File: src/rtl/tinyqv_mem_pkg.sv
// Shared types for the TinyQV memory scheduler: FSM state encoding and
// data transaction size codes with a helper to clamp them to the configured width.
package tinyqv_mem_pkg;

  typedef enum logic [1:0] {
    ST_IDLE   = 2'd0,
    ST_INSTR  = 2'd1,
    ST_DREAD  = 2'd2,
    ST_DWRITE = 2'd3
  } state_t;

  localparam logic [1:0] SZ_1B = 2'd0;
  localparam logic [1:0] SZ_2B = 2'd1;
  localparam logic [1:0] SZ_4B = 2'd2;
  localparam logic [1:0] SZ_8B = 2'd3;

  function automatic logic [1:0] max_size(input int unsigned data_bytes);
    case (data_bytes)
      1:       return SZ_1B;
      2:       return SZ_2B;
      4:       return SZ_4B;
      default: return SZ_8B;
    endcase
  endfunction

  function automatic logic [1:0] size_clamp(input logic [1:0] sz, input logic [1:0] max_sz);
    return (sz > max_sz) ? max_sz : sz;
  endfunction

endpackage

File: src/rtl/tinyqv_prefetch_fifo.sv
// Byte-wide prefetch FIFO for instruction bytes. A push is accepted while full
// only when a pop happens in the same cycle; flush empties it and wins over push/pop.
module tinyqv_prefetch_fifo
  import tinyqv_mem_pkg::*;
#(
  parameter int DEPTH = 4,
  parameter int CNT_W = $clog2(DEPTH) + 1
) (
  input  logic             clk,
  input  logic             rstn,
  input  logic             i_push,
  input  logic             i_pop,
  input  logic             i_flush,
  input  logic [7:0]       i_wdata,
  output logic [7:0]       o_rdata,
  output logic [CNT_W-1:0] o_count,
  output logic             o_full,
  output logic             o_empty
);

  localparam int PTR_W = $clog2(DEPTH);

  logic [7:0]       r_mem [DEPTH];
  logic [PTR_W-1:0] r_wr_ptr;
  logic [PTR_W-1:0] r_rd_ptr;
  logic [CNT_W-1:0] r_count;
  logic             w_do_push;
  logic             w_do_pop;

  assign o_full    = (r_count == CNT_W'(DEPTH));
  assign o_empty   = (r_count == '0);
  assign o_count   = r_count;
  assign o_rdata   = r_mem[r_rd_ptr];
  assign w_do_push = i_push && (!o_full || i_pop);
  assign w_do_pop  = i_pop && !o_empty;

  always_ff @(posedge clk) begin
    if (rstn && !i_flush && w_do_push) begin
      r_mem[r_wr_ptr] <= i_wdata;
    end
  end

  always_ff @(posedge clk) begin
    if (!rstn || i_flush) begin
      r_wr_ptr <= '0;
      r_rd_ptr <= '0;
      r_count  <= '0;
    end else begin
      if (w_do_push) r_wr_ptr <= r_wr_ptr + 1'b1;
      if (w_do_pop)  r_rd_ptr <= r_rd_ptr + 1'b1;
      case ({w_do_push, w_do_pop})
        2'b10:   r_count <= r_count + 1'b1;
        2'b01:   r_count <= r_count - 1'b1;
        default: r_count <= r_count;
      endcase
    end
  end

endmodule

File: src/rtl/tinyqv_mem_sched.sv
// TinyQV memory scheduler: shares one QSPI controller between instruction
// prefetch and CPU data reads/writes, resuming fetch on its own after data traffic.
module tinyqv_mem_sched
  import tinyqv_mem_pkg::*;
#(
  parameter int ADDR_W     = 25,
  parameter int DATA_BYTES = 4,
  parameter int PF_DEPTH   = 4,
  parameter int SZ_W       = 2
) (
  input  logic                    clk,
  input  logic                    rstn,
  input  logic [ADDR_W-2:0]       i_instr_addr,
  input  logic                    i_instr_restart,
  input  logic                    i_instr_pop,
  output logic                    o_instr_valid,
  output logic [7:0]              o_instr_data,
  input  logic                    i_data_read,
  input  logic                    i_data_write,
  input  logic [SZ_W-1:0]         i_data_size,
  input  logic [ADDR_W-1:0]       i_data_addr,
  input  logic [8*DATA_BYTES-1:0] i_data_to_write,
  output logic                    o_data_done,
  output logic [8*DATA_BYTES-1:0] o_data_from_read,
  output logic [ADDR_W-1:0]       o_q_addr,
  output logic [7:0]              o_q_wdata,
  output logic                    o_q_start_read,
  output logic                    o_q_start_write,
  output logic                    o_q_stall,
  output logic                    o_q_stop,
  input  logic [7:0]              i_q_rdata,
  input  logic                    i_q_data_ready,
  input  logic                    i_q_data_req,
  input  logic                    i_q_busy
);

  localparam int         LOG_DB = $clog2(DATA_BYTES);
  localparam int         IDX_W  = (LOG_DB < 1) ? 1 : LOG_DB;
  localparam int         CNT_W  = $clog2(PF_DEPTH) + 1;
  localparam logic [1:0] MAX_SZ = max_size(DATA_BYTES);

  state_t                  r_state;
  logic [ADDR_W-1:0]       r_fetch_addr;
  logic                    r_fetch_en;
  logic [IDX_W-1:0]        r_idx;
  logic [IDX_W-1:0]        r_last;
  logic [8*DATA_BYTES-1:0] r_rdata;
  logic                    r_done;

  logic             w_push;
  logic             w_pop;
  logic             w_full;
  logic             w_empty;
  logic [CNT_W-1:0] w_count;
  logic [7:0]       w_fifo_rdata;
  logic             w_data_pend;
  logic             w_start_read;
  logic             w_start_write;
  logic             w_start_instr;
  logic             w_stop;
  logic             w_stall;
  logic [1:0]       w_size_eff;
  logic [IDX_W-1:0] w_last_new;
  logic [IDX_W-1:0] w_wsel;

  tinyqv_prefetch_fifo #(
    .DEPTH (PF_DEPTH),
    .CNT_W (CNT_W)
  ) u_fifo (
    .clk     (clk),
    .rstn    (rstn),
    .i_push  (w_push),
    .i_pop   (w_pop),
    .i_flush (i_instr_restart),
    .i_wdata (i_q_rdata),
    .o_rdata (w_fifo_rdata),
    .o_count (w_count),
    .o_full  (w_full),
    .o_empty (w_empty)
  );

  assign w_size_eff = size_clamp(2'(i_data_size), MAX_SZ);
  assign w_last_new = IDX_W'((32'd1 << w_size_eff) - 32'd1);
  assign w_data_pend = i_data_read | i_data_write;

  // Bytes arriving during a restart belong to the old stream and are dropped.
  assign w_push = (r_state == ST_INSTR) && i_q_data_ready && !i_instr_restart;
  assign w_pop  = i_instr_pop && !w_empty && !i_instr_restart;

  always_comb begin
    w_start_read  = 1'b0;
    w_start_write = 1'b0;
    w_start_instr = 1'b0;
    w_stop        = 1'b0;
    w_stall       = (r_state == ST_INSTR) && (w_count == CNT_W'(PF_DEPTH)) && !i_instr_pop;
    case (r_state)
      ST_IDLE: begin
        if (!i_q_busy) begin
          if (i_data_read)
            w_start_read = 1'b1;
          else if (i_data_write)
            w_start_write = 1'b1;
          else if (r_fetch_en && !w_full && !i_instr_restart)
            w_start_instr = 1'b1;
        end
      end
      // Preempt fetch only on a halfword boundary or while stalled.
      ST_INSTR:  w_stop = i_instr_restart ||
                          (w_data_pend && ((i_q_data_ready && r_fetch_addr[0]) || w_stall));
      ST_DREAD:  w_stop = i_q_data_ready && (r_idx == r_last);
      ST_DWRITE: w_stop = i_q_data_req && (r_idx == r_last);
      default:   w_stop = 1'b0;
    endcase
    if (!rstn) begin
      w_start_read  = 1'b0;
      w_start_write = 1'b0;
      w_start_instr = 1'b0;
      w_stop        = 1'b0;
      w_stall       = 1'b0;
    end
  end

  assign w_wsel = (r_state == ST_DWRITE) ? r_idx : '0;

  assign o_q_start_read  = w_start_read | w_start_instr;
  assign o_q_start_write = w_start_write;
  assign o_q_stop        = w_stop;
  assign o_q_stall       = w_stall;
  assign o_q_addr        = (w_start_read | w_start_write) ? i_data_addr :
                           w_start_instr ? r_fetch_addr : '0;
  assign o_q_wdata       = (rstn && (r_state == ST_DWRITE || w_start_write)) ?
                           i_data_to_write[8*w_wsel +: 8] : 8'h00;
  assign o_instr_valid   = !w_empty;
  assign o_instr_data    = w_empty ? 8'h00 : w_fifo_rdata;
  assign o_data_done     = r_done;
  assign o_data_from_read = r_rdata;

  always_ff @(posedge clk) begin
    if (!rstn) begin
      r_state      <= ST_IDLE;
      r_fetch_addr <= '0;
      r_fetch_en   <= 1'b0;
      r_idx        <= '0;
      r_last       <= '0;
      r_rdata      <= '0;
      r_done       <= 1'b0;
    end else begin
      r_done <= 1'b0;
      if (i_instr_restart) begin
        r_fetch_en   <= 1'b1;
        r_fetch_addr <= {i_instr_addr, 1'b0};
      end else if (w_push) begin
        r_fetch_addr <= r_fetch_addr + 1'b1;
      end
      case (r_state)
        ST_IDLE: begin
          if (w_start_read) begin
            r_state <= ST_DREAD;
            r_idx   <= '0;
            r_last  <= w_last_new;
            for (int i = 0; i < DATA_BYTES; i++) begin
              if (i > int'(w_last_new)) r_rdata[8*i +: 8] <= 8'h00;
            end
          end else if (w_start_write) begin
            r_state <= ST_DWRITE;
            r_idx   <= '0;
            r_last  <= w_last_new;
          end else if (w_start_instr) begin
            r_state <= ST_INSTR;
          end
        end
        ST_INSTR: begin
          if (w_stop) r_state <= ST_IDLE;
        end
        ST_DREAD: begin
          if (i_q_data_ready) begin
            r_rdata[8*r_idx +: 8] <= i_q_rdata;
            r_idx                 <= r_idx + 1'b1;
            if (r_idx == r_last) begin
              r_state <= ST_IDLE;
              r_done  <= 1'b1;
            end
          end
        end
        ST_DWRITE: begin
          if (i_q_data_req) begin
            r_idx <= r_idx + 1'b1;
            if (r_idx == r_last) begin
              r_state <= ST_IDLE;
              r_done  <= 1'b1;
            end
          end
        end
        default: r_state <= ST_IDLE;
      endcase
    end
  end

endmodule

File: config.mk
export PLATFORM = asap7
export DESIGN_NAME = tinyqv_mem_sched
export DESIGN_NICKNAME = d
export VERILOG_FILES = /design/src/rtl/tinyqv_mem_pkg.sv /design/src/rtl/tinyqv_prefetch_fifo.sv /design/src/rtl/tinyqv_mem_sched.sv
export SDC_FILE = /design/constraint.sdc
export NUM_CORES = 1
export LEC_CHECK = 0
export BUFFER_PORTS_ARGS = -buffer_cell BUFx2_ASAP7_75t_R
export CORE_MARGIN = 3
export CORE_UTILIZATION = 58
export CORNER = TC
export DETAILED_ROUTE_END_ITERATION = 8
export GPL_ROUTABILITY_DRIVEN = 1
export GPL_TIMING_DRIVEN = 0
export PLACE_DENSITY = 0.91
export REMOVE_ABC_BUFFERS = 1
export SETUP_SLACK_MARGIN = 20.0
export SYNTH_ARGS = -nofsm -noshare
export SYNTH_HDL_FRONTEND = slang
export SYNTH_SLANG_ARGS = --single-unit
File: constraint.sdc
# times in ps, capacitances in fF
create_clock -name clk -period 540 [get_ports clk]
set_input_delay 108 -clock clk [delete_from_list [all_inputs] [get_ports clk]]
set_output_delay 108 -clock clk [all_outputs]
set_load 2 [all_outputs]
==> results by group <==
Global routing
  – Total track usage: 0.08011
  – Vias in the first global route: roughly 6500
  – Grt total ovfl: 0
  – Global-route wire length before repair: 3448 um
  – Largest net degree at the start of global routing: 47

Setup path
  – Max Fanout on Critical Path: 46
  – Startpoint Class: input pin
  – Slowest cell on crit path: AND2x2
  – CP required: 432 ps
  – Top delay family on crit path: simple AND/OR/NAND/NOR gates
  – Slowest Stage Delay on Critical Path: ~60 ps
  – Critical path type: input pin to output port
  – Crit-path cells: BUFx3 -> AND3x1 -> AND2x2 -> AND3x1 -> OA21x2 -> OA211x2 -> BUFx2
  – CP Buf/Inv Count: 2
  – Crit path DAT: approximately 400 ps
  – CP Capture Type: output port
  – Crit path top cell by count: AND3x1

Yosys
  – Top cells by count, synth: 106 x DFFHQNx1, 90 x INVx1, 86 x NAND2x1
  – Synth Area per Inst: 0.1216 um2
  – Leading area contributor after synthesis: DFFHQNx1
  – Yosys cell types: 37
  – Top-area cell type share of the netlist area: 0.3550
  – Top post-synthesis cells by area: DFFHQNx1 36%, NAND2x1 8.6%, OA21x2 7.4%, AO32x1 6.2%, OA211x2 5.8%
  – Yosys warns: 1
  – Count leader, synth: DFFHQNx1
  – Ys flop type: DFFHQNx1
  – Register area share after synthesis: 0.3550
  – Yosys reg bits: approximately 110
  – Synth Instances: a little over 700
  – Synth Cell Area: slightly below 90 um2
  – Ys async rst share: 0

Pwr
  – Total power: between 0.4 and 0.5 mW
  – Leak: 95.94 nW
  – Reg power frac: 0.536
  – Clock share of power: 0.291
  – Worst VDD drop: 1.636 mV
  – Switching share of total power: 0.2789
  – Switching Power: around 0.13 mW
  – Combinational share of power: 0.173
  – Pwr dens: between 4000 and 5000 nW/um2
  – Internal power: 0.3440 mW

Timing
  – RSZ-0062 raised after global routing: no
  – Slew Viols, Final: 0
  – Clock Skew: 6.297 ps
  – Final hold vios: 0
  – Endpoints failing setup: 0
  – Achievable frequency: between 1.5 and 2 GHz
  – Final setup TNS: 0 ps
  – Fin crit period: a little over 500 ps
  – Final hold slack: 52.03 ps
  – Final worst slack: ~33 ps
  – Slew headroom: 0.1882
  – Least-Margin Pin Slew: approximately 260 ps
  – Share of the cycle needed by the critical path after routing: 0.9394

Cells and area
  – Share of cells above drive strength 1: 0.4188
  – Fin util: 0.6966
  – Synth-to-layout area growth: 16.01%
  – Final cell count without fillers: 950
  – Fillcell total: 760
  – Fin nets: 958
  – # diodes: 0
  – Fin area: between 100 and 150 um2

Detailed routing
  – Detailed Route WL: ~2300 um
  – M4 WL: roughly 400 um
  – Drt first pass iters: 5
  – # DRC: 0
  – Routed wl M3: ~1000 um
  – Drt initial violations: ~150
  – Via/cell ratio: between 7 and 8
  – Post-route ant nets: 0
  – Via count: about 7300
  – Routed len/inst: approximately 2.5 um
  – M2 Wirelength: about 660 um

Floorplanning
  – CORE AREA: about 140 um2
  – Die Span Y: around 18 um
  – DIE WIDTH: between 15 and 20 um
  – Floorplan row count: 44
  – Starting Density: 0.6005
  – Io pins: about 180
  – Die area: between 300 and 400 um2

Worst hold path
  – Worst Hold Class: flop to flop

Clocking
  – Root buf cell: BUFx4
  – TritonCTS clock tree: done
  – Clock-pin slew on the worst setup and hold paths: roughly 32 ps
  – Cts-stage hold buffer count: 0
  – Cts bufs inserted: 9
  – Clock sinks: roughly 110
  – CTS Buffer Depth: 2
  – Worst-Skew Late Latency: 69 ps
  – H-tree depth: 3

Place
  – Pre-CTS setup slack: -1.348 ps
  – Placed cell area: between 90 and 100 um2
  – Cells after DPL: 929
  – GP Congestion: roughly 0.56
  – Buffers on Ports: about 180
  – Hpwl dp: about 1800 um

Job
  – MaxCap Viol Count: 0

Outcome
  – Status: completed
-- logic make-up after synthesis --
logic type / after synthesis / synth area share
AOI/OAI and AO/OA: 207 / 0.2675
xor gates and xnor gates: 13 / 0.02428
buffers and inverters: 143 / 0.09245
DFF: 106 / 0.3550
and+or+nand+nor: 247 / 0.2608
-- layout by cell type (no fill, tap or decap), drive strengths merged, types with 12 or more instances in the layout --
cell type,instances
OR2,12
NAND2,87
AO21,18
OR4,17
NOR2,19
XNOR2,12
OAI21,12
AND2,26
DFFHQN,106
OA21,63
BUF,193
OA211,44
OR3,31
INV,95
AND3,33
AO32,46
-- power by group through the flow --
stage / Combinational (mW) / Sequential [mW] / Clock (mW)
CTS: 0.0810 / 0.256 / 0.139
floorplan: 0.0529 / 0.265 / 0
global placement: 0.0799 / 0.266 / 0
finish: 0.0827 / 0.256 / 0.139
global route: 0.0866 / 0.257 / 0.145
detailed placement: 0.0808 / 0.266 / 0
-- final timing paths --
kind / slack, ps / depth (start not counted) / startpoint / endpoint
max: 33 / 7 / rstn / o_q_wdata[3]
min: 52 / 1 / r_fetch_en / r_fetch_en
max reg2reg: 166 / 6 / r_state[1] / u_fifo.r_mem[1][3]
min reg2reg: 52 / 1 / r_fetch_en / r_fetch_en
-- cell type report --
type / count / area [um2] / area share
multi-input cells: 468 / 48.22 / 0.4774
well taps: 88 / 2.566 / 0.02541
clock buffers: 10 / 1.356 / 0.01343
clock inverters: 5 / 0.5395 / 0.005341
repair buffers: 183 / 13.43 / 0.1330
flip-flops and latches: 106 / 30.94 / 0.3063
inverters: 90 / 3.951 / 0.03912
-- state kept, by name, summed over array words and instances (netlist names), named ones only --
register          cells
r_fetch_addr         25
u_fifo.o_count        3
u_fifo.r_rd_ptr       2
u_fifo.r_mem         32
o_data_done           1
r_state               2
r_fetch_en            1
u_fifo.r_wr_ptr       2
o_data_from_read     32
r_idx                 2
r_last                2
-- repair_timing --
item	CTS	global route
resized for setup	4	0
setup endpoints to repair	34	12
setup buffers	0	5
pin swaps	1	0
cloned	1	0
-- metal layers --
metal	vias up	track usage	share of wire
M5	0	0.04740	0.089
M6	0	0	0
M7	-	0	0
M1	2801	-	-
M2	3801	0.1420	0.29
M3	579	0.1502	0.45
M4	136	0.05568	0.18
Power figures use the tool's default switching activity.
